`config.mk`:
```
export PLATFORM = ihp-sg13g2
export DESIGN_NAME = wb_sdram_arbiter
export DESIGN_NICKNAME = d
export VERILOG_FILES = /design/src/rtl/wb_sdram_arbiter_pkg.sv /design/src/rtl/wb_sdram_arbiter_picker.sv /design/src/rtl/wb_sdram_arbiter.sv
export SDC_FILE = /design/constraint.sdc
export NUM_CORES = 1
export LEC_CHECK = 0
export ABC_AREA = 0
export BUFFER_PORTS_ARGS = -buffer_cell sg13g2_buf_2
export CORE_MARGIN = 25
export CORE_UTILIZATION = 34
export CTS_BUF_LIST = sg13g2_buf_8
export CTS_CLUSTER_SIZE = 5
export DETAILED_ROUTE_END_ITERATION = 16
export GPL_TIMING_DRIVEN = 0
export PLACE_DENSITY = 0.83
export SYNTH_ARGS = -nofsm -noshare
export SYNTH_HDL_FRONTEND = slang
export SYNTH_HIERARCHICAL = 1
export SYNTH_SLANG_ARGS = --single-unit
```
`constraint.sdc`:
```
create_clock -name wb_clk_i -period 0.8 [get_ports wb_clk_i]
set_input_delay 0.08 -clock wb_clk_i [delete_from_list [all_inputs] [get_ports wb_clk_i]]
set_output_delay 0.08 -clock wb_clk_i [all_outputs]
set_load 0.01 [all_outputs]
```
`src/rtl/wb_sdram_arbiter_pkg.sv`:
```
// Shared types and constants for the Wishbone SDRAM-port arbiter.
package wb_arb_pkg;

    localparam int unsigned MAX_M = 8;

    localparam logic [2:0] CTI_CLASSIC = 3'b000;
    localparam logic [2:0] CTI_INCR    = 3'b010;
    localparam logic [2:0] CTI_EOB     = 3'b111;

    typedef enum logic [1:0] {
        IDLE,
        GRANT,
        ERR_WAIT
    } arb_state_e;

endpackage

```
`src/rtl/wb_sdram_arbiter_picker.sv`:
```
// Combinational round-robin picker: first requester at or after ptr, wrapping.
module rr_priority_picker #(
    parameter int unsigned NUM_M = 2,
    parameter int unsigned PW    = 1
) (
    input  logic [NUM_M-1:0] req,
    input  logic [PW-1:0]    ptr,
    output logic [NUM_M-1:0] winner,
    output logic             valid
);

    // Offsets are walked in priority order; the inner loop keeps every index constant.
    always_comb begin
        winner = '0;
        valid  = 1'b0;
        for (int unsigned i = 0; i < NUM_M; i++) begin
            for (int unsigned j = 0; j < NUM_M; j++) begin
                if (!valid && req[j] && (((32'(ptr) + i) % NUM_M) == j)) begin
                    winner[j] = 1'b1;
                    valid     = 1'b1;
                end
            end
        end
    end

endmodule

```
`src/rtl/wb_sdram_arbiter.sv`:
```
// Round-robin Wishbone B3 arbiter in front of the SDRAM controller slave port.
// Optional stall watchdog compiled in with `define WB_ARB_WATCHDOG_EN.
module wb_sdram_arbiter
    import wb_arb_pkg::*;
#(
    parameter int unsigned NUM_M   = 2,
    parameter int unsigned AW      = 32,
    parameter int unsigned DW      = 32,
    parameter int unsigned TIMEOUT = 1024
) (
    input  logic                    wb_clk_i,
    input  logic                    wb_rst_i,
    input  logic [NUM_M-1:0]        m_cyc_i,
    input  logic [NUM_M-1:0]        m_stb_i,
    input  logic [NUM_M-1:0]        m_we_i,
    input  logic [NUM_M*AW-1:0]     m_addr_i,
    input  logic [NUM_M*DW-1:0]     m_dat_i,
    input  logic [NUM_M*DW/8-1:0]   m_sel_i,
    input  logic [NUM_M*3-1:0]      m_cti_i,
    output logic [DW-1:0]           m_dat_o,
    output logic [NUM_M-1:0]        m_ack_o,
    output logic [NUM_M-1:0]        m_err_o,
    output logic                    s_cyc_o,
    output logic                    s_stb_o,
    output logic                    s_we_o,
    output logic [AW-1:0]           s_addr_o,
    output logic [DW-1:0]           s_dat_o,
    output logic [DW/8-1:0]         s_sel_o,
    output logic [2:0]              s_cti_o,
    input  logic [DW-1:0]           s_dat_i,
    input  logic                    s_ack_i,
    output logic [NUM_M-1:0]        grant_o
);

    localparam int unsigned SW = DW / 8;
    localparam int unsigned PW = (NUM_M > 1) ? $clog2(NUM_M) : 1;

    if (NUM_M < 2 || NUM_M > MAX_M) begin : g_bad_num_m
        $error("wb_sdram_arbiter: NUM_M must be 2..8");
    end
    if (TIMEOUT < 2) begin : g_bad_timeout
        $error("wb_sdram_arbiter: TIMEOUT must be at least 2");
    end

    arb_state_e       state_q, state_d;
    logic [NUM_M-1:0] grant_q, grant_d;
    logic [PW-1:0]    ptr_q, ptr_d;
    logic [PW-1:0]    gidx;
    logic [PW-1:0]    ptr_next;
    logic [NUM_M-1:0] pick_winner;
    logic             pick_valid;
    logic             g_cyc;
    logic             g_stb;
    logic             stall_to;

`ifdef WB_ARB_WATCHDOG_EN
    localparam int unsigned CW = $clog2(TIMEOUT) + 1;
    logic [CW-1:0] wd_q, wd_d;
`endif

    rr_priority_picker #(
        .NUM_M (NUM_M),
        .PW    (PW)
    ) u_picker (
        .req    (m_cyc_i),
        .ptr    (ptr_q),
        .winner (pick_winner),
        .valid  (pick_valid)
    );

    always_comb begin
        gidx = '0;
        for (int unsigned i = 0; i < NUM_M; i++) begin
            if (grant_q[i]) begin
                gidx = PW'(i);
            end
        end
    end

    assign g_cyc    = m_cyc_i[gidx];
    assign g_stb    = m_stb_i[gidx];
    assign ptr_next = (gidx == PW'(NUM_M - 1)) ? '0 : gidx + 1'b1;

    always_comb begin
        state_d  = state_q;
        grant_d  = grant_q;
        ptr_d    = ptr_q;
        stall_to = 1'b0;
`ifdef WB_ARB_WATCHDOG_EN
        wd_d     = wd_q;
`endif
        case (state_q)
            IDLE: begin
                if (pick_valid) begin
                    grant_d = pick_winner;
                    state_d = GRANT;
`ifdef WB_ARB_WATCHDOG_EN
                    wd_d    = '0;
`endif
                end
            end
            GRANT: begin
                if (!g_cyc) begin
                    state_d = IDLE;
                    grant_d = '0;
                    ptr_d   = ptr_next;
                end
`ifdef WB_ARB_WATCHDOG_EN
                else if (g_stb && !s_ack_i && (wd_q == CW'(TIMEOUT - 1))) begin
                    stall_to = 1'b1;
                    state_d  = ERR_WAIT;
                end else if (s_ack_i) begin
                    wd_d = '0;
                end else if (g_stb) begin
                    wd_d = wd_q + 1'b1;
                end
`endif
            end
`ifdef WB_ARB_WATCHDOG_EN
            ERR_WAIT: begin
                if (!g_cyc) begin
                    state_d = IDLE;
                    grant_d = '0;
                    ptr_d   = ptr_next;
                end
            end
`endif
            default: begin
                state_d = IDLE;
                grant_d = '0;
            end
        endcase
    end

    // Slave side is only driven while a grant is live; ERR_WAIT and IDLE park it at zero.
    always_comb begin
        s_cyc_o  = 1'b0;
        s_stb_o  = 1'b0;
        s_we_o   = 1'b0;
        s_addr_o = '0;
        s_dat_o  = '0;
        s_sel_o  = '0;
        s_cti_o  = '0;
        m_ack_o  = '0;
        m_err_o  = '0;
        if (state_q == GRANT) begin
            s_cyc_o       = g_cyc & ~stall_to;
            s_stb_o       = g_stb & ~stall_to;
            s_we_o        = m_we_i[gidx];
            s_addr_o      = m_addr_i[gidx*AW +: AW];
            s_dat_o       = m_dat_i[gidx*DW +: DW];
            s_sel_o       = m_sel_i[gidx*SW +: SW];
            s_cti_o       = m_cti_i[gidx*3 +: 3];
            m_ack_o[gidx] = s_ack_i;
            m_err_o[gidx] = stall_to;
        end
    end

    assign m_dat_o = s_dat_i;
    assign grant_o = grant_q;

    always_ff @(posedge wb_clk_i or posedge wb_rst_i) begin
        if (wb_rst_i) begin
            state_q <= IDLE;
            grant_q <= '0;
            ptr_q   <= '0;
`ifdef WB_ARB_WATCHDOG_EN
            wd_q    <= '0;
`endif
        end else begin
            state_q <= state_d;
            grant_q <= grant_d;
            ptr_q   <= ptr_d;
`ifdef WB_ARB_WATCHDOG_EN
            wd_q    <= wd_d;
`endif
        end
    end

endmodule

```
`ihp-sg13g2_excerpts/config.mk`:
```
# Excerpt of ihp-sg13g2/config.mk
# A value set with ?= is a default, which the design's own settings replace.
export DONT_USE_CELLS += \
sg13g2_lgcp_1 \
sg13g2_sighold \
sg13g2_slgcp_1 \
sg13g2_dfrbp_2
export MIN_ROUTING_LAYER    ?= Metal2
export MAX_ROUTING_LAYER    ?= Metal5
```
`ihp-sg13g2_excerpts/tech.lef`:
```
# Excerpt of ihp-sg13g2/lef/sg13g2_tech.lef
LAYER Metal1
  TYPE ROUTING ;
  DIRECTION HORIZONTAL ;
  PITCH 0.42 ;
  WIDTH 0.16 ;
END Metal1
LAYER Metal2
  TYPE ROUTING ;
  DIRECTION VERTICAL ;
  PITCH 0.48 ;
  WIDTH 0.20 ;
END Metal2
LAYER Metal3
  TYPE ROUTING ;
  DIRECTION HORIZONTAL ;
  PITCH 0.42 ;
  WIDTH 0.20 ;
END Metal3
LAYER Metal4
  TYPE ROUTING ;
  DIRECTION VERTICAL ;
  PITCH 0.48 ;
  WIDTH 0.20 ;
END Metal4
LAYER Metal5
  TYPE ROUTING ;
  DIRECTION HORIZONTAL ;
  PITCH 0.42 ;
  WIDTH 0.20 ;
END Metal5
# Excerpt of ihp-sg13g2/lef/sg13g2_stdcell.lef
SITE CoreSite
  CLASS CORE ;
  SIZE 0.48 BY 3.78 ;
END CoreSite
```
`ihp-sg13g2_excerpts/setRC.tcl`:
```
# Excerpt of ihp-sg13g2/setRC.tcl
# Resistance in kohm and capacitance in pF, per um of wire. Final timing uses extracted values instead.
set_layer_rc -layer Metal2 -resistance 2.53519E-03 -capacitance 1.69121E-04
set_layer_rc -layer Metal3 -resistance 1.54329E-03 -capacitance 1.82832E-04
set_layer_rc -layer Metal4 -resistance 6.31424E-04 -capacitance 1.66454E-04
set_layer_rc -layer Metal5 -resistance 6.84051E-04 -capacitance 8.57431E-05
set_wire_rc -signal -resistance 2.07259E-03 -capacitance 1.73072E-04
set_wire_rc -clock -resistance 2.48603E-03 -capacitance 1.44812E-04
```
`ihp-sg13g2_excerpts/cells.lib`:
```
/* Parts of the Liberty data used for synthesis and timing (excerpt, values as in the source).
   Cells: for some kinds of gate, the type with the most total area after synthesis (run 1). Some
   cells of the worst setup path after layout (run 1) are included. Delay tables are given for some
   arcs of that path, cut to the rows and columns near its slews and loads. Further tables are
   examples, with their first few index points only. Everything else is left out. */
/* ihp-sg13g2/lib/sg13g2_stdcell_typ_1p20V_25C.lib */
library (sg13g2_stdcell_typ_1p20V_25C) {
  delay_model : table_lookup;
  capacitive_load_unit (1,pf);
  leakage_power_unit : "1pW";
  time_unit : "1ns";
  voltage_unit : "1V";
  input_threshold_pct_fall : 50;
  input_threshold_pct_rise : 50;
  nom_temperature : 25;
  nom_voltage : 1.2;
  output_threshold_pct_fall : 50;
  output_threshold_pct_rise : 50;
  slew_lower_threshold_pct_fall : 20;
  slew_lower_threshold_pct_rise : 20;
  slew_upper_threshold_pct_fall : 80;
  slew_upper_threshold_pct_rise : 80;
  operating_conditions (sg13g2_stdcell_typ_1p20V_25C) {
    process : 1;
    temperature : 25;
    voltage : 1.2;
  }
  power_lut_template (POWER_7x7ds1) {
    variable_1 : input_transition_time;
    variable_2 : total_output_net_capacitance;
  }
  lu_table_template (TIMING_DELAY_7x7ds1) {
    variable_1 : input_net_transition;
    variable_2 : total_output_net_capacitance;
  }
  cell (sg13g2_a21oi_1) {
    area : 9.072;
    cell_leakage_power : 114.477;
    pin (Y) {
      direction : "output";
      function : "!((A1*A2)+B1)";
      timing () {
        related_pin : "A1";
        timing_sense : negative_unate;
        timing_type : combinational;
        cell_rise (TIMING_DELAY_7x7ds1) {
          index_1 ("0.0186, 0.0966, 0.174");
          index_2 ("0.001, 0.0234");
          values ( \
            "0.0469102, 0.178703", \
            "0.0726478, 0.211162", \
            "0.0867366, 0.238452" \
          );
        }
      }
      internal_power () {
        related_pin : "B1";
        rise_power (POWER_7x7ds1) {
          index_1 ("0.0186, 0.0966, 0.174");
          index_2 ("0.001, 0.0234");
          values ( \
            "0.00220478, 0.00264468", \
            "0.00214634, 0.00240001", \
            "0.00229774, 0.00232475" \
          );
        }
      }
    }
    pin (A1) {
      direction : "input";
      capacitance : 0.00301392;
      rise_capacitance : 0.00298592;
      fall_capacitance : 0.00304192;
    }
    pin (A2) {
      direction : "input";
      capacitance : 0.00304949;
      rise_capacitance : 0.00309582;
      fall_capacitance : 0.00300316;
    }
    pin (B1) {
      direction : "input";
      capacitance : 0.00287829;
      rise_capacitance : 0.0029488;
      fall_capacitance : 0.00280779;
    }
  }
  cell (sg13g2_buf_1) {
    area : 7.2576;
    cell_leakage_power : 110.317;
    pin (X) {
      direction : "output";
      function : "A";
      timing () {
        related_pin : "A";
        timing_sense : positive_unate;
        timing_type : combinational;
        cell_fall (TIMING_DELAY_7x7ds1) {
          index_1 ("0.0186, 0.0966");
          index_2 ("0.001, 0.0234");
          values ( \
            "0.0526983, 0.107891", \
            "0.0854813, 0.142136" \
          );
        }
      }
    }
    pin (A) {
      direction : "input";
      capacitance : 0.00226339;
      rise_capacitance : 0.00229273;
      fall_capacitance : 0.00223405;
    }
  }
  cell (sg13g2_buf_2) {
    area : 9.072;
    pin (X) {
      direction : "output";
      function : "A";
      timing () {
        related_pin : "A";
        timing_sense : positive_unate;
        timing_type : combinational;
        cell_rise (TIMING_DELAY_7x7ds1) {
          index_1 ("0.0186, 0.0966");
          index_2 ("0.001, 0.0468");
          values ( \
            "0.0560683, 0.126202", \
            "0.0935084, 0.164723" \
          );
        }
      }
    }
    pin (A) {
      direction : "input";
      capacitance : 0.00261926;
      rise_capacitance : 0.002663;
      fall_capacitance : 0.00257552;
    }
  }
  cell (sg13g2_buf_8) {
    area : 23.5872;
    pin (X) {
      direction : "output";
      function : "A";
      timing () {
        related_pin : "A";
        timing_sense : positive_unate;
        timing_type : combinational;
        cell_fall (TIMING_DELAY_7x7ds1) {
          index_1 ("0.0186, 0.0966");
          index_2 ("0.001, 0.1872");
          values ( \
            "0.0630408, 0.128584", \
            "0.100198, 0.166951" \
          );
        }
      }
    }
    pin (A) {
      direction : "input";
      capacitance : 0.00856578;
      rise_capacitance : 0.00870885;
      fall_capacitance : 0.00842272;
    }
  }
  cell (sg13g2_dfrbpq_1) {
    area : 48.9888;
    cell_leakage_power : 510.516;
    pin (Q) {
      direction : "output";
      function : "IQ";
    }
    pin (CLK) {
      direction : "input";
      capacitance : 0.00276968;
      rise_capacitance : 0.00296935;
      fall_capacitance : 0.00253673;
    }
    pin (D) {
      direction : "input";
      capacitance : 0.00141962;
      rise_capacitance : 0.00140953;
      fall_capacitance : 0.00142972;
    }
    pin (RESET_B) {
      direction : "input";
      capacitance : 0.00508666;
      rise_capacitance : 0.00509659;
      fall_capacitance : 0.00507838;
    }
    ff (IQ,IQN) {
      clear : "RESET_B'";
      clocked_on : "CLK";
      next_state : "D";
    }
  }
  cell (sg13g2_dfrbpq_2) {
    area : 50.8032;
    pin (Q) {
      direction : "output";
      function : "IQ";
      timing () {
        related_pin : "CLK";
        timing_sense : non_unate;
        timing_type : rising_edge;
        cell_fall (TIMING_DELAY_7x7ds1) {
          index_1 ("0.0186, 0.0966");
          index_2 ("0.001, 0.0468");
          values ( \
            "0.166796, 0.229169", \
            "0.204373, 0.266674" \
          );
        }
      }
    }
    pin (CLK) {
      direction : "input";
      capacitance : 0.00277906;
      rise_capacitance : 0.00297907;
      fall_capacitance : 0.00254571;
    }
    pin (D) {
      direction : "input";
      capacitance : 0.00142328;
      rise_capacitance : 0.00141333;
      fall_capacitance : 0.00143324;
    }
    pin (RESET_B) {
      direction : "input";
      capacitance : 0.00513072;
      rise_capacitance : 0.00514108;
      fall_capacitance : 0.00512209;
    }
    ff (IQ,IQN) {
      clear : "RESET_B'";
      clocked_on : "CLK";
      next_state : "D";
    }
  }
  cell (sg13g2_nand2b_1) {
    area : 9.072;
    cell_leakage_power : 128.618;
    pin (Y) {
      direction : "output";
      function : "!(!A_N*B)";
      timing () {
        related_pin : "A_N";
        timing_sense : positive_unate;
        timing_type : combinational;
        cell_fall (TIMING_DELAY_7x7ds1) {
          index_1 ("0.0186, 0.0966, 0.174");
          index_2 ("0.001, 0.0234, 0.039");
          values ( \
            "0.0626503, 0.158686, 0.222765", \
            "0.0948581, 0.191487, 0.25572", \
            "0.11484, 0.211766, 0.276001" \
          );
        }
      }
      internal_power () {
        related_pin : "B";
        rise_power (POWER_7x7ds1) {
          index_1 ("0.0186, 0.0966, 0.174");
          index_2 ("0.001, 0.0234");
          values ( \
            "0.00203708, 0.00218975", \
            "0.00189283, 0.00205823", \
            "0.00202284, 0.00199807" \
          );
        }
      }
    }
    pin (A_N) {
      direction : "input";
      capacitance : 0.00224218;
      rise_capacitance : 0.0022721;
      fall_capacitance : 0.00221226;
    }
    pin (B) {
      direction : "input";
      capacitance : 0.00302537;
      rise_capacitance : 0.00314371;
      fall_capacitance : 0.00290704;
    }
  }
  cell (sg13g2_o21ai_1) {
    area : 9.072;
    cell_leakage_power : 126.64;
    pin (Y) {
      direction : "output";
      function : "!((A1+A2)*B1)";
    }
    pin (A1) {
      direction : "input";
      capacitance : 0.00337155;
      rise_capacitance : 0.00346418;
      fall_capacitance : 0.00327892;
    }
    pin (A2) {
      direction : "input";
      capacitance : 0.0033406;
      rise_capacitance : 0.00352754;
      fall_capacitance : 0.00315366;
    }
    pin (B1) {
      direction : "input";
      capacitance : 0.00320963;
      rise_capacitance : 0.00329962;
      fall_capacitance : 0.00311964;
    }
  }
}
```
# ---- Use of the excerpt's cells after synthesis (run 1)
# cell n total_area_um2
set synth_cells_by_type {}
lappend synth_cells_by_type {nand2b_1 74 671.3}
lappend synth_cells_by_type {a21oi_1 53 480.8}
lappend synth_cells_by_type {buf_1 38 275.8}
lappend synth_cells_by_type {dfrbpq_1 4 196.0}
lappend synth_cells_by_type {buf_8 8 188.7}
lappend synth_cells_by_type {buf_2 5 45.4}
lappend synth_cells_by_type {o21ai_1 5 45.4}
lappend synth_cells_by_type {{other types (15)} 125 1322.7}
lappend synth_cells_by_type {total 312 3226.0}

# ---- Cell delays on the worst setup path of the routed design (run 1)
# With extracted wires. A load is pins plus wire; the timer also models wire resistance, so a delay can differ from the table's value at that load.
dict set report layout_launch {
  kind {register to output}
  launch_clk_at_ns 0.1170
}
# cell pins edges input_wire_delay_ns input_transition_ns load_cap_pF arc_delay_ns out_arrival_ns
set layout_arcs {}
lappend layout_arcs {dfrbpq_2 {CLK to Q} {rise to fall} 0.0000 0.0186 0.0354 0.2130 0.3300}
lappend layout_arcs {buf_1 {A to X} {fall to fall} 0.0002 0.0669 0.0108 0.0976 0.4279}
lappend layout_arcs {buf_8 {A to X} {fall to fall} 0.0001 0.0431 0.0143 0.0794 0.5074}
lappend layout_arcs {buf_8 {A to X} {fall to fall} 0.0001 0.0217 0.0145 0.0693 0.5768}
lappend layout_arcs {buf_8 {A to X} {fall to fall} 0.0001 0.0210 0.0329 0.0753 0.6521}
lappend layout_arcs {nand2b_1 {A_N to Y} {fall to fall} 0.0006 0.0271 0.0090 0.1003 0.7530}
lappend layout_arcs {a21oi_1 {A1 to Y} {fall to rise} 0.0001 0.0639 0.0057 0.0903 0.8434}
lappend layout_arcs {buf_2 {A to X} {rise to rise} 0.0001 0.0770 0.0172 0.1091 0.9526}
dict set report layout_capture {
  t_arrival_ns 0.9529
  required_time_ns 0.7200
  setup_slack_ns -0.2329
}

==> results of run 1 <==
## cell usage after synthesis
| library cell | number | area, um^2 |
|---|---|---|
| sg13g2_a21oi_1 | 53 | 481 |
| sg13g2_a21oi_2 | 23 | 334 |
| sg13g2_and2_1 | 3 | 27.2 |
| sg13g2_and3_1 | 1 | 12.7 |
| sg13g2_buf_1 | 38 | 276 |
| sg13g2_buf_16 | 5 | 227 |
| sg13g2_buf_2 | 5 | 45.4 |
| sg13g2_buf_4 | 5 | 72.6 |
| sg13g2_buf_8 | 8 | 189 |
| sg13g2_dfrbpq_1 | 4 | 196 |
| sg13g2_inv_1 | 4 | 21.8 |
| sg13g2_inv_2 | 1 | 7.26 |
| sg13g2_mux2_1 | 1 | 18.1 |
| sg13g2_nand2_1 | 74 | 537 |
| sg13g2_nand2b_1 | 74 | 671 |
| sg13g2_nand3_1 | 1 | 9.07 |
| sg13g2_nor2_1 | 3 | 21.8 |
| sg13g2_nor2b_1 | 1 | 9.07 |
| sg13g2_nor3_1 | 1 | 9.07 |
| sg13g2_o21ai_1 | 5 | 45.4 |
| sg13g2_or2_1 | 1 | 9.07 |
| sg13g2_tielo | 1 | 7.26 |
## placed cells by master (no fill, tap or decap)
| cell type | Yosys | routed |
|---|---|---|
| sg13g2_dfrbpq_1 | 4 | 2 |
| sg13g2_nor2_1 | 3 | 2 |
| sg13g2_inv_1 | 4 | 4 |
| sg13g2_o21ai_1 | 5 | 5 |
| sg13g2_buf_2 | 5 | 264 |
| sg13g2_nor2_2 | 0 | 1 |
| sg13g2_buf_4 | 5 | 3 |
| sg13g2_inv_8 | 0 | 1 |
| sg13g2_nand3_1 | 1 | 1 |
| sg13g2_nand2b_2 | 0 | 2 |
| sg13g2_tielo | 1 | 2 |
| sg13g2_buf_8 | 8 | 23 |
| sg13g2_a21oi_2 | 23 | 65 |
| sg13g2_nand2_2 | 0 | 49 |
| sg13g2_dfrbpq_2 | 0 | 2 |
| sg13g2_buf_16 | 5 | 27 |
| sg13g2_nand2_1 | 74 | 25 |
| sg13g2_and2_1 | 3 | 3 |
| sg13g2_and3_1 | 1 | 1 |
| sg13g2_nor3_1 | 1 | 1 |
| sg13g2_nor2b_1 | 1 | 1 |
| sg13g2_a21oi_1 | 53 | 11 |
| sg13g2_mux2_1 | 1 | 1 |
| sg13g2_or2_1 | 1 | 1 |
| sg13g2_buf_1 | 38 | 48 |
| sg13g2_nand2b_1 | 74 | 72 |
## registers in the layout (all words and copies together) (netlist names)
register	flops
ptr_q	1
grant_o	2
state_q	1
## where the power goes
group	internal (mW)	switching, mW
clock network	0.274	0.0764
registers	0.333	0.0445
logic	3.24	2.28
total	3.85	2.40
## metal layers
layer	up-vias	part of all wire, %
Metal5	-	0
Metal4	0	1.7
Metal3	73	43
Metal2	1443	55
Metal1	1583	-
## worst max-delay path by stage
stage / to / slack, ns / cells past startpoint
2_1_floorplan: s_addr_o[0] / 0.09 / 5
3_3_place_gp: s_dat_o[30] / -0.04 / 6
3_5_place_dp: s_addr_o[3] / -0.72 / 8
4_1_cts: s_addr_o[8] / -0.21 / 7
5_1_grt: s_addr_o[19] / -0.28 / 7
6_report: s_addr_o[19] / -0.23 / 7
## final cells by class
type	instances	area, um^2
repair buffers	305	3550
multi-input cells	241	2610
fillers	375	1750
plain buffers	57	929
flip-flops and latches	4	200
clock buffers	3	70.8
inverters	5	39.9
tie cells	2	14.5
## logic make-up (layout without fill, tap and decap cells)
kind of cell	Yosys count	after routing	synth area share, %
AOI/OAI and AO/OA	81	81	26.7
buffers and inverters	66	370	26.0
DFF	4	4	6.07
muxes	1	1	0.562
other	1	2	0.225
and+or+nand+nor	159	159	40.5
## repair_timing
item                       CTS  global route
setup buffers               19             3
pin swaps                   44            11
setup endpoints to repair   79            80
resized for setup          180            31
## tightest hold or removal path, stage by stage
cell and delay (ns):
sg13g2_buf_2 0.08, sg13g2_o21ai_1 0.06, sg13g2_o21ai_1 0.04
==> tab_implementation.tex, run 1 <==
\begin{tabular}{lr}
\hline
Metric & Value \\
\hline
\multicolumn{2}{l}{\textbf{Layout}} \\
Area growth from synthesis to layout & 130\% \\
Util after Layout & 80.9\% \\
Fraction of layout instances using a drive strength above 1 & 70.8\% \\
Number of antenna cells inserted & 0 \\
Layout Cell Area excl Fill & 7410 um\^{}2 \\
Post-Layout Cell Count & 617 \\
Final net count & around 800 \\
\multicolumn{2}{l}{\textbf{Worst setup path}} \\
Arrival time at the worst endpoint & between 0.9 and 1 ns \\
Register-to-Register Path Depth & 7 \\
Largest stage delay on the critical path & about 0.21 ns \\
Ordered list of cells on the worst path & buf\_1, buf\_8, buf\_8, buf\_8, nand2b\_1, a21oi\_1, buf\_2 \\
Element type at the critical path start & flip-flop \\
FF-to-FF setup slack & -0.15 ns \\
Type of element capturing the critical path & output port \\
Capture instance of the worst register-to-register path & grant\_o[0]\$\_DFFE\_PP0P\_ \\
Largest delay share family, worst path & buffers and inverters \\
Master of the slowest instance on the critical path & sg13g2\_dfrbpq\_2 \\
Critical Path Fanout Max & 8 \\
Startpoint of the lowest-slack register-to-register path & grant\_o[1]\$\_DFFE\_PP0P\_ \\
Worst Path Required & 0.72 ns \\
Worst setup path class & flip-flop to output port \\
Sum of buffers and inverters on the critical path & 5 \\
CP dominant cell by count & sg13g2\_buf\_8 \\
Start point of the critical path & grant\_o[1]\$\_DFFE\_PP0P\_ \\
\multicolumn{2}{l}{\textbf{Timing}} \\
Unrepaired setup endpoints after global routing & yes \\
Layout Skew & 0.000904 ns \\
Worst relative slew slack & 95.1\% \\
Top achievable clock speed & 968 MHz \\
Setup total negative slack & -13.11 ns \\
PnR worst setup slack & -0.233 ns \\
Slew Viols, Final & 0 \\
Final count of hold timing violations & 0 \\
Tightest hold margin & 0.210 ns \\
Number of max-fanout violations in the final report & 0 \\
Final critical-path share of the clock period & 129\% \\
Min Tclk post-route & 1.03 ns \\
Number of setup violations in the final report & 79 \\
Slew at the pin closest to its max-slew limit & 0.122 ns \\
\multicolumn{2}{l}{\textbf{Synth}} \\
Cell variety after synth & 22 \\
Average instance area after synthesis & 10.3 um\^{}2 \\
Yosys warns & 4 \\
Post-synth design cell area & approximately 3200 um\^{}2 \\
Number of flip-flops and latches in the synthesized netlist & 4 \\
Synthesized instance count & 312 \\
Sequential-to-total area share from yosys stat & under 10\% \\
\multicolumn{2}{l}{\textbf{Place}} \\
Pre-CTS WS & -0.715 ns \\
\# placed instances & approximately 600 \\
Final estimated routing congestion in global placement & 0.623 \\
Placed cell areas & 5770 um\^{}2 \\
Number of I/O port buffers & 260 \\
Dpl hpwl & 16,000 um \\
\multicolumn{2}{l}{\textbf{Power and ir drop}} \\
Largest voltage drop on the vdd net & 12.2 mV \\
Power consumption & 6.25 mW \\
Power density over the cells & between 800 and 900 nW/um\^{}2 \\
LEAKAGE & 215 nW \\
\multicolumn{2}{l}{\textbf{CTS}} \\
Clock tree from TritonCTS & done \\
\# clock sinks & 4 \\
Clock root cell & sg13g2\_buf\_8 \\
Reg clk slew, reported paths & 0.02 ns \\
Number of buffers inserted by hold repair at cts & 0 \\
Number of levels in the clock H-tree & 1 \\
Latest clock arrival within the worst-skew pair & 0.12 ns \\
Number of buffers added by the clock tree synthesis step & 3 \\
CTS max path bufs & 2 \\
\multicolumn{2}{l}{\textbf{Floorplan}} \\
Initial core utilization & roughly a third \\
Number of rows in the core area & 25 \\
Total number of tap cells & 0 \\
Ports & 295 \\
Core Footprint & 9160 um\^{}2 \\
Die Area & around 22,000 um\^{}2 \\
DIE WIDTH & $\sim$150 um \\
Floorplan die height & $\sim$150 um \\
\multicolumn{2}{l}{\textbf{Global route}} \\
Routing layer with the top usage in global route & Metal2 \\
Global-route wire length before repair & 25,700 um \\
Global Route Usage Sum & 11.1\% \\
Global route total overflow & 0 \\
Metal4 global-route usage & 0\% \\
Vias in the first global route & 3,043 \\
Metal2 track demand over resource & between 20\% and 30\% \\
Initial antenna violation count & 0 \\
Grt Metal3 use & 17.0\% \\
Largest net degree at the start of global routing & 9 \\
\multicolumn{2}{l}{\textbf{Routing}} \\
Via/cell ratio & between 5 and 6 \\
WL/cell & roughly 31 um \\
Violation count after the first detailed-route iteration & 222 \\
Number of routed nets with antenna violations & 0 \\
Routed length on Metal2 & $\sim$11,000 um \\
Sum of Metal3 wire segment lengths after detailed routing & 8410 um \\
Via count & about 3,100 \\
Number of remaining DRC errors & 0 \\
Number of detailed-routing iterations run before antenna repair & 4 \\
Detailed-routed wire length on Metal4 & 329 um \\
Total wirelength of the detailed-routed design & 19,400 um \\
\multicolumn{2}{l}{\textbf{Min path}} \\
Min-delay src & m\_cyc\_i[1] \\
Tightest Hold Check Type & input port to flip-flop \\
Worst-case hold path end point & ptr\_q\$\_DFFE\_PP0P\_ \\
Worst Hold Path Cells & 3 \\
\multicolumn{2}{l}{\textbf{Job}} \\
Max cap viols & 0 \\
\multicolumn{2}{l}{\textbf{Run status}} \\
Status & complete, but fails checks \\
Failing checks & setup timing \\
\hline
\end{tabular}
Power figures use the tool's default switching activity.
==> run 2, diff against run 1 <==
Settings changed: ABC_AREA 0 to 1, CORE_UTILIZATION 34 to 32, PLACE_DENSITY 0.83 to 0.85.
==> run 2 against run 1 <==
  * Hold slack gained 0.019 ns
  * Fmax grew 2.1%
  * Design area shrank 14%
  * The flow still finishes with violations (setup timing)
  * Area after synthesis shrank 14%
  * Final cell count shrank 0.65%
  * Global-route usage shrank 0.17 points
  * Critical endpoint is now s_addr_o[1]
  * Critical path depth is the same
  * Sequential cell count is the same
  * Sequential power grew 35%
  * Synthesized cell count shrank 0.32%
  * Non-clock buffer count shrank 4
==> tab_implementation.tex, run 2 <==
\begin{tabular}{lr}
\hline
Metric & Value \\
\hline
\multicolumn{2}{l}{\textbf{Global route}} \\
Vias in the first global route & 2,845 (-6.5\%) \\
Global Route Usage Sum & 10.9\% (-0.17 points) \\
Global route total overflow & 0 (unchanged) \\
Global-route wire length before repair & 23,500 um (-8.9\%) \\
Initial antenna violation count & 0 (unchanged) \\
Largest net degree at the start of global routing & 9 (unchanged) \\
\multicolumn{2}{l}{\textbf{Timing}} \\
PnR worst setup slack & -0.211 ns (+0.0215 ns) \\
Slew Viols, Final & 0 (unchanged) \\
Final count of hold timing violations & 0 (unchanged) \\
Number of setup violations in the final report & 79 (unchanged) \\
Min Tclk post-route & 1.01 ns (-0.0215 ns) \\
Top achievable clock speed & 989 MHz (+2.1\%) \\
Unrepaired setup endpoints after global routing & yes \\
Layout Skew & 0.000392 ns (-0.000512 ns) \\
Number of max-fanout violations in the final report & 0 (unchanged) \\
Final critical-path share of the clock period & 126\% (-2.7 points) \\
Worst relative slew slack & 94.1\% (-1.0 points) \\
Slew at the pin closest to its max-slew limit & 0.148 ns (+0.0258 ns) \\
Tightest hold margin & 0.229 ns (+0.0190 ns) \\
\multicolumn{2}{l}{\textbf{Min path}} \\
Min-delay src & m\_cyc\_i[1] \\
Tightest Hold Check Type & input port to flip-flop \\
Worst Hold Path Cells & 5 (+2) \\
Worst-case hold path end point & grant\_o[1]\$\_DFFE\_PP0P\_ \\
\multicolumn{2}{l}{\textbf{CTS}} \\
Latest clock arrival within the worst-skew pair & 0.12 ns (about the same) \\
Clock root cell & sg13g2\_buf\_8 \\
Number of buffers added by the clock tree synthesis step & 3 (unchanged) \\
\# clock sinks & 4 (unchanged) \\
Number of levels in the clock H-tree & 1 (unchanged) \\
Clock tree from TritonCTS & done \\
Reg clk slew, reported paths & 0.02 ns (about the same) \\
CTS max path bufs & 2 (unchanged) \\
\multicolumn{2}{l}{\textbf{Routing}} \\
WL/cell & 29.3 um (-6.9\%) \\
Total wirelength of the detailed-routed design & 18,000 um (-7.5\%) \\
Number of remaining DRC errors & 0 (unchanged) \\
Number of detailed-routing iterations run before antenna repair & 4 (unchanged) \\
Routed length on Metal2 & 10,300 um (-3.6\%) \\
Detailed-routed wire length on Metal4 & 414 um (+26\%) \\
Sum of Metal3 wire segment lengths after detailed routing & 7250 um (-14\%) \\
Violation count after the first detailed-route iteration & 256 (+15\%) \\
Via count & 2,966 (-4.3\%) \\
Number of routed nets with antenna violations & 0 (unchanged) \\
Via/cell ratio & 4.84 (-3.7\%) \\
\multicolumn{2}{l}{\textbf{Place}} \\
\# placed instances & 596 (-0.33\%) \\
Pre-CTS WS & -0.464 ns (+0.251 ns) \\
Number of I/O port buffers & 260 (unchanged) \\
Final estimated routing congestion in global placement & 0.665 (+6.6\%) \\
Dpl hpwl & 15,900 um (-0.64\%) \\
\multicolumn{2}{l}{\textbf{Worst setup path}} \\
Capture instance of the worst register-to-register path & ptr\_q\$\_DFFE\_PP0P\_ \\
Arrival time at the worst endpoint & 0.93 ns (-0.02 ns) \\
Register-to-Register Path Depth & 6 (-1) \\
Worst setup path class & flip-flop to output port \\
Element type at the critical path start & flip-flop \\
Worst Path Required & 0.72 ns (about the same) \\
Critical Path Fanout Max & 8 (unchanged) \\
FF-to-FF setup slack & -0.09 ns (+0.06 ns) \\
Type of element capturing the critical path & output port \\
Startpoint of the lowest-slack register-to-register path & grant\_o[1]\$\_DFFE\_PP0P\_ \\
\multicolumn{2}{l}{\textbf{Synth}} \\
Main area contributors after synthesis & sg13g2\_o21ai\_1 (25\%), sg13g2\_a21oi\_1 (24\%), sg13g2\_inv\_1 (15\%) \\
Yosys warns & 4 (unchanged) \\
Share of the synthesized area in the top cell type & 24.6\% (+3.8 points) \\
Post-synth design cell area & 2760 um\^{}2 (-14\%) \\
Largest area contributor in the synthesized netlist & sg13g2\_o21ai\_1 \\
Synthesized instance count & 311 (-0.32\%) \\
Cell variety after synth & 17 (-23\%) \\
Ys flop type & sg13g2\_dfrbpq\_1 \\
Average instance area after synthesis & 8.89 um\^{}2 (-14\%) \\
Commonest cells in the netlist & sg13g2\_inv\_1 (76), sg13g2\_o21ai\_1 (75), sg13g2\_a21oi\_1 (73) \\
Sequential-to-total area share from yosys stat & 7.09\% (+1.0 points) \\
Number of flip-flops and latches in the synthesized netlist & 4 (unchanged) \\
Most common cell in the netlist & sg13g2\_inv\_1 \\
\multicolumn{2}{l}{\textbf{Power and ir drop}} \\
Largest voltage drop on the vdd net & 21.9 mV (+79\%) \\
LEAKAGE & 200 nW (-7.0\%) \\
Power density over the cells & 1360 nW/um\^{}2 (+62\%) \\
\multicolumn{2}{l}{\textbf{Floorplan}} \\
Ports & 295 (unchanged) \\
Total number of tap cells & 0 (unchanged) \\
Core Footprint & 8360 um\^{}2 (-8.8\%) \\
Number of rows in the core area & 24 (-4.0\%) \\
DIE WIDTH & 143 um (-3.0\%) \\
Initial core utilization & 33.1\% (-2.2 points) \\
Die Area & 20,400 um\^{}2 (-6.0\%) \\
Floorplan die height & 143 um (-3.0\%) \\
\multicolumn{2}{l}{\textbf{Layout}} \\
Number of antenna cells inserted & 0 (unchanged) \\
Leading cell type in the layout, fill and taps excluded & sg13g2\_buf\_2 \\
Commonest non-fill, non-tap cells in the layout & sg13g2\_buf\_2 (271), sg13g2\_o21ai\_1 (75), sg13g2\_inv\_1 (75), sg13g2\_a21oi\_1 (53), sg13g2\_buf\_1 (46) \\
Max FFs per register & 2 (unchanged) \\
Fraction of layout instances using a drive strength above 1 & 56.6\% (-14 points) \\
Util after Layout & 76.5\% (-4.4 points) \\
Final net count & 798 (-0.50\%) \\
Area growth from synthesis to layout & 131\% \\
Post-Layout Cell Count & 613 (-0.65\%) \\
\multicolumn{2}{l}{\textbf{Job}} \\
Max cap viols & 0 (unchanged) \\
\multicolumn{2}{l}{\textbf{Run status}} \\
Status & complete, but fails checks \\
Failing checks & setup timing \\
\hline
\end{tabular}
## run 2: changes by cell type in the layout (fill, tap and decap cells not counted), sizes merged, moves of 2 or more
| cell | before | now |
|---|---|---|
| and2 | 3 | 1 |
| nor2 | 3 | 1 |
| nand2 | 74 | 7 |
| inv | 5 | 80 |
| buf | 365 | 361 |
| nand2b | 74 | 0 |
| nand3 | 1 | 5 |
| o21ai | 5 | 75 |
## run 2: per-layer routing
metal	vias up	share of wire, %	track usage (%)
Metal3	84	40	15.6
Metal1	1565	-	-
Metal2	1313	57	29.7
Metal5	-	0.039	0
Metal4	4	2.3	0
## run 2: worst max path at each step
| stage | startpoint | end | slack (ns) | cells after the start |
|---|---|---|---|---|
| final | grant_o[1]$_DFFE_PP0P_ | s_addr_o[1] | -0.21 | 7 |
| after global routing | grant_o[1]$_DFFE_PP0P_ | s_dat_o[11] | -0.27 | 7 |
| after CTS | grant_o[1]$_DFFE_PP0P_ | s_addr_o[6] | -0.22 | 8 |
| after detailed placement | grant_o[1]$_DFFE_PP0P_ | s_addr_o[0] | -0.46 | 8 |
| after global placement | grant_o[1]$_DFFE_PP0P_ | s_addr_o[31] | -0.01 | 5 |
| after floorplan | grant_o[1]$_DFFE_PP0P_ | s_addr_o[0] | 0.13 | 5 |
## run 2: report_power, final
part,switching (mW),total [mW],internal (mW)
clock network,0.0685,0.343,0.274
registers,0.0835,0.508,0.424
logic,3.52,7.86,4.33
total,3.68,8.71,5.03
## run 2: stage by stage
step           cell area (um^2)  power [mW]  TNS (ns)
2_1_floorplan              2770        3.31         0
3_3_place_gp               5130        5.55   -0.0121
3_5_place_dp               5300        5.92    -26.45
4_1_cts                    6190        8.26    -12.58
5_1_grt                    6390        9.26    -15.87
6_report                   6390        8.71    -11.88
## run 2: logic make-up after synthesis
kind of cell / after synthesis / synth area share (%)
buf+inv: 140 / 38.0
simple gates: 16 / 4.99
compound gates: 150 / 49.6
flops: 4 / 7.09
other cells: 1 / 0.263
## run 2: area by class of cell
type	instances	area [um^2]
Buffer	57	722
Tie cell	2	14.5
Multi-Input combinational cell	166	1630
Fill cell	410	1970
Inverter	80	455
Timing Repair Buffer	301	3310
Sequential cell	4	200
Clock buffer	3	70.8
## run 2: what timing repair did
| action | in CTS | in global routing |
|---|---|---|
| setup buffers | 6 | 11 |
| resized for setup | 97 | 22 |
| hold buffers | 0 | 0 |
| pin swaps | 32 | 13 |
| endpoints found under the hold margin | 0 | 0 |
| endpoints found under the setup margin | 77 | 79 |
## run 2: worst max-delay path, stage by stage, from the launching register on
cell	delay, ns
sg13g2_dfrbpq_2	0.23
sg13g2_buf_16	0.10
sg13g2_buf_16	0.08
sg13g2_buf_16	0.07
sg13g2_buf_16	0.07
sg13g2_o21ai_1	0.11
sg13g2_a21oi_2	0.05
sg13g2_buf_2	0.09
==> run 3, diff against run 2 <==
Settings changed: ABC_CLOCK_PERIOD_IN_PS set to 800, RECOVER_POWER set to 25.
==> run 3 against run 2 <==
  * The flow still finishes with violations (setup timing)
  * Via count shrank 0.13%
  * Final cell count is the same
  * Wire length is essentially flat
  * Die area is the same
  * Register-to-register slack is essentially flat
  * Critical endpoint unchanged
  * Largest cell class unchanged
==> tab_implementation.tex, run 3 (same netlist as run 2, synthesis figures left out) <==
\begin{tabular}{lr}
\hline
Metric & Value \\
\hline
\multicolumn{2}{l}{\textbf{Timing}} \\
PnR worst setup slack & -0.211 ns (+0.000610 ns) \\
Final count of hold timing violations & 0 (unchanged) \\
Unrepaired setup endpoints after global routing & yes \\
Number of setup violations in the final report & 79 (unchanged) \\
Slew at the pin closest to its max-slew limit & 0.143 ns (-0.00472 ns) \\
Layout Skew & 0.000303 ns (-0.0000891 ns) \\
Number of max-fanout violations in the final report & 0 (unchanged) \\
Slew Viols, Final & 0 (unchanged) \\
Worst relative slew slack & 94.3\% (+0.19 points) \\
Final critical-path share of the clock period & 126\% (about the same) \\
Top achievable clock speed & 989 MHz (about the same) \\
Min Tclk post-route & 1.01 ns (-0.000610 ns) \\
Setup total negative slack & -11.87 ns (+0.0134 ns) \\
\multicolumn{2}{l}{\textbf{CTS}} \\
Clock root cell & sg13g2\_buf\_8 \\
Number of buffers added by the clock tree synthesis step & 3 (unchanged) \\
Latest clock arrival within the worst-skew pair & 0.12 ns (about the same) \\
\# clock sinks & 4 (unchanged) \\
Number of buffers inserted by hold repair at cts & 0 (unchanged) \\
Number of levels in the clock H-tree & 1 (unchanged) \\
Reg clk slew, reported paths & 0.02 ns (about the same) \\
Clock tree from TritonCTS & done \\
CTS max path bufs & 2 (unchanged) \\
\multicolumn{2}{l}{\textbf{Layout}} \\
Max FFs per register & 2 (unchanged) \\
Leading cell type in the layout, fill and taps excluded & sg13g2\_buf\_2 \\
Commonest non-fill, non-tap cells in the layout & sg13g2\_buf\_2 (265), sg13g2\_o21ai\_1 (75), sg13g2\_inv\_1 (75), sg13g2\_a21oi\_1 (53), sg13g2\_buf\_1 (52) \\
Number of antenna cells inserted & 0 (unchanged) \\
Fraction of layout instances using a drive strength above 1 & 55.6\% (-0.98 points) \\
Util after Layout & 76.3\% (-0.13 points) \\
Final net count & 798 (unchanged) \\
Area growth from synthesis to layout & 131\% \\
Fill cell total of the finished layout & 415 (+1.2\%) \\
\multicolumn{2}{l}{\textbf{Place}} \\
Dpl hpwl & 15,900 um (unchanged) \\
Number of I/O port buffers & 260 (unchanged) \\
Pre-CTS WS & -0.464 ns (unchanged) \\
Final estimated routing congestion in global placement & 0.665 (unchanged) \\
\multicolumn{2}{l}{\textbf{Worst setup path}} \\
Ordered list of cells on the worst path & buf\_16, buf\_16, buf\_16, buf\_16, o21ai\_1, a21oi\_2, buf\_2 \\
CP dominant cell by count & sg13g2\_buf\_16 \\
Largest stage delay on the critical path & 0.23 ns (about the same) \\
Worst Path Required & 0.72 ns (about the same) \\
Arrival time at the worst endpoint & 0.93 ns (about the same) \\
Critical Path Fanout Max & 8 (unchanged) \\
Element type at the critical path start & flip-flop \\
Master of the slowest instance on the critical path & sg13g2\_dfrbpq\_2 \\
Type of element capturing the critical path & output port \\
Worst setup path class & flip-flop to output port \\
\multicolumn{2}{l}{\textbf{Routing}} \\
Total wirelength of the detailed-routed design & 18,000 um (about the same) \\
WL/cell & 29.4 um (about the same) \\
Violation count after the first detailed-route iteration & 217 (-15\%) \\
Via count & 2,962 (-0.13\%) \\
Number of detailed-routing iterations run before antenna repair & 4 (unchanged) \\
Number of remaining DRC errors & 0 (unchanged) \\
Number of routed nets with antenna violations & 0 (unchanged) \\
Via/cell ratio & 4.83 (-0.13\%) \\
\multicolumn{2}{l}{\textbf{Power and ir drop}} \\
Power consumption & 8.71 mW (about the same) \\
LEAKAGE & 199 nW (-0.21\%) \\
Largest voltage drop on the vdd net & 19.0 mV (-14\%) \\
Sw Pwr & 3.68 mW (+0.17\%) \\
Cell-internal power & 5.03 mW (about the same) \\
Portion of total power attributed to combinational logic & 90.2\% (about the same) \\
Clock group share of total power & 3.9\% (about the same) \\
Switching share of total power & 42.3\% (+0.055 points) \\
Seq pwr share & 5.8\% (about the same) \\
Power density over the cells & 1360 nW/um\^{}2 (+0.21\%) \\
\multicolumn{2}{l}{\textbf{Min path}} \\
Tightest Hold Check Type & input port to flip-flop \\
\multicolumn{2}{l}{\textbf{Floorplan}} \\
DIE WIDTH & 143 um (unchanged) \\
Floorplan die height & 143 um (unchanged) \\
Core Footprint & 8360 um\^{}2 (unchanged) \\
Number of rows in the core area & 24 (unchanged) \\
Initial core utilization & 33.1\% (unchanged) \\
Total number of tap cells & 0 (unchanged) \\
Ports & 295 (unchanged) \\
Die Area & 20,400 um\^{}2 (unchanged) \\
\multicolumn{2}{l}{\textbf{Global route}} \\
Initial antenna violation count & 0 (unchanged) \\
Largest net degree at the start of global routing & 9 (unchanged) \\
Global route total overflow & 0 (unchanged) \\
Global-route wire length before repair & 23,500 um (unchanged) \\
Vias in the first global route & 2,845 (unchanged) \\
Global Route Usage Sum & 10.9\% (unchanged) \\
\multicolumn{2}{l}{\textbf{Run status}} \\
Status & complete, but fails checks \\
Failing checks & setup timing \\
\multicolumn{2}{l}{\textbf{Job}} \\
Max cap viols & 0 (unchanged) \\
\hline
\end{tabular}
==> run 3: layer usage <==
metal	up-vias	wire, um	track usage [%]
Metal1	1565	-	-
Metal2	1319	10300	29.7
Metal3	76	7270	15.6
Metal4	2	420	0
Metal5	-	4	0
==> run 3: power by group through the flow <==
stage	clock [mW]	sequential (mW)	combinational, mW
floorplan	0	0.464	2.85
global placement	0	0.467	5.08
detailed placement	0	0.473	5.45
CTS	0.346	0.472	7.45
global route	0.359	0.521	8.37
finish	0.343	0.508	7.86
==> run 3: final timing paths <==
path | start | end | slack [ns] | cells after the start
worst max-delay path | grant_o[1]$_DFFE_PP0P_ | s_addr_o[1] | -0.21 | 7
worst min-delay path | m_cyc_i[1] | grant_o[1]$_DFFE_PP0P_ | 0.23 | 5
worst max register to register | grant_o[1]$_DFFE_PP0P_ | ptr_q$_DFFE_PP0P_ | -0.09 | 6
worst min register to register | grant_o[0]$_DFFE_PP0P_ | grant_o[0]$_DFFE_PP0P_ | 0.30 | 2
max in group asynchronous | wb_rst_i | ptr_q$_DFFE_PP0P_ | 0.54 | 2
min in group asynchronous | wb_rst_i | state_q[0]$_DFFE_PP0P_ | 0.24 | 2
==> run 3: layout make-up <==
cell class / count / area [um^2] / area share, %
Inverter: 80 / 455 / 7.13
Sequential cell: 4 / 200 / 3.13
Multi-Input combinational cell: 166 / 1630 / 25.5
Timing Repair Buffer: 301 / 3290 / 51.6
Buffer: 57 / 722 / 11.3
Clock buffer: 3 / 70.8 / 1.11
Tie cell: 2 / 14.5 / 0.227
==> run 3: per-stage QoR <==
step                std cells  instance area [um^2]  hold slack, ns
detailed placement        596                  5300           0.286
CTS                       605                  6190           0.230
global placement          572                  5130           0.286
global route              613                  6380           0.240
finish                    613                  6380           0.228
floorplan                 312                  2770           0.227
==> run 3: worst max-delay path, delay by kind of cell, from the launching register on <==
family	cells	cell delay, ns
compound gates	2	0.16
buf+inv	5	0.41
flops	1	0.23
==> run 3: repair_timing <==
| item | in CTS | in global routing |
|---|---|---|
| hold endpoints to repair | 0 | 0 |
| pin swaps | 32 | 13 |
| gates resized for setup | 97 | 22 |
| endpoints found under the setup margin | 77 | 79 |
| setup buffers | 6 | 11 |
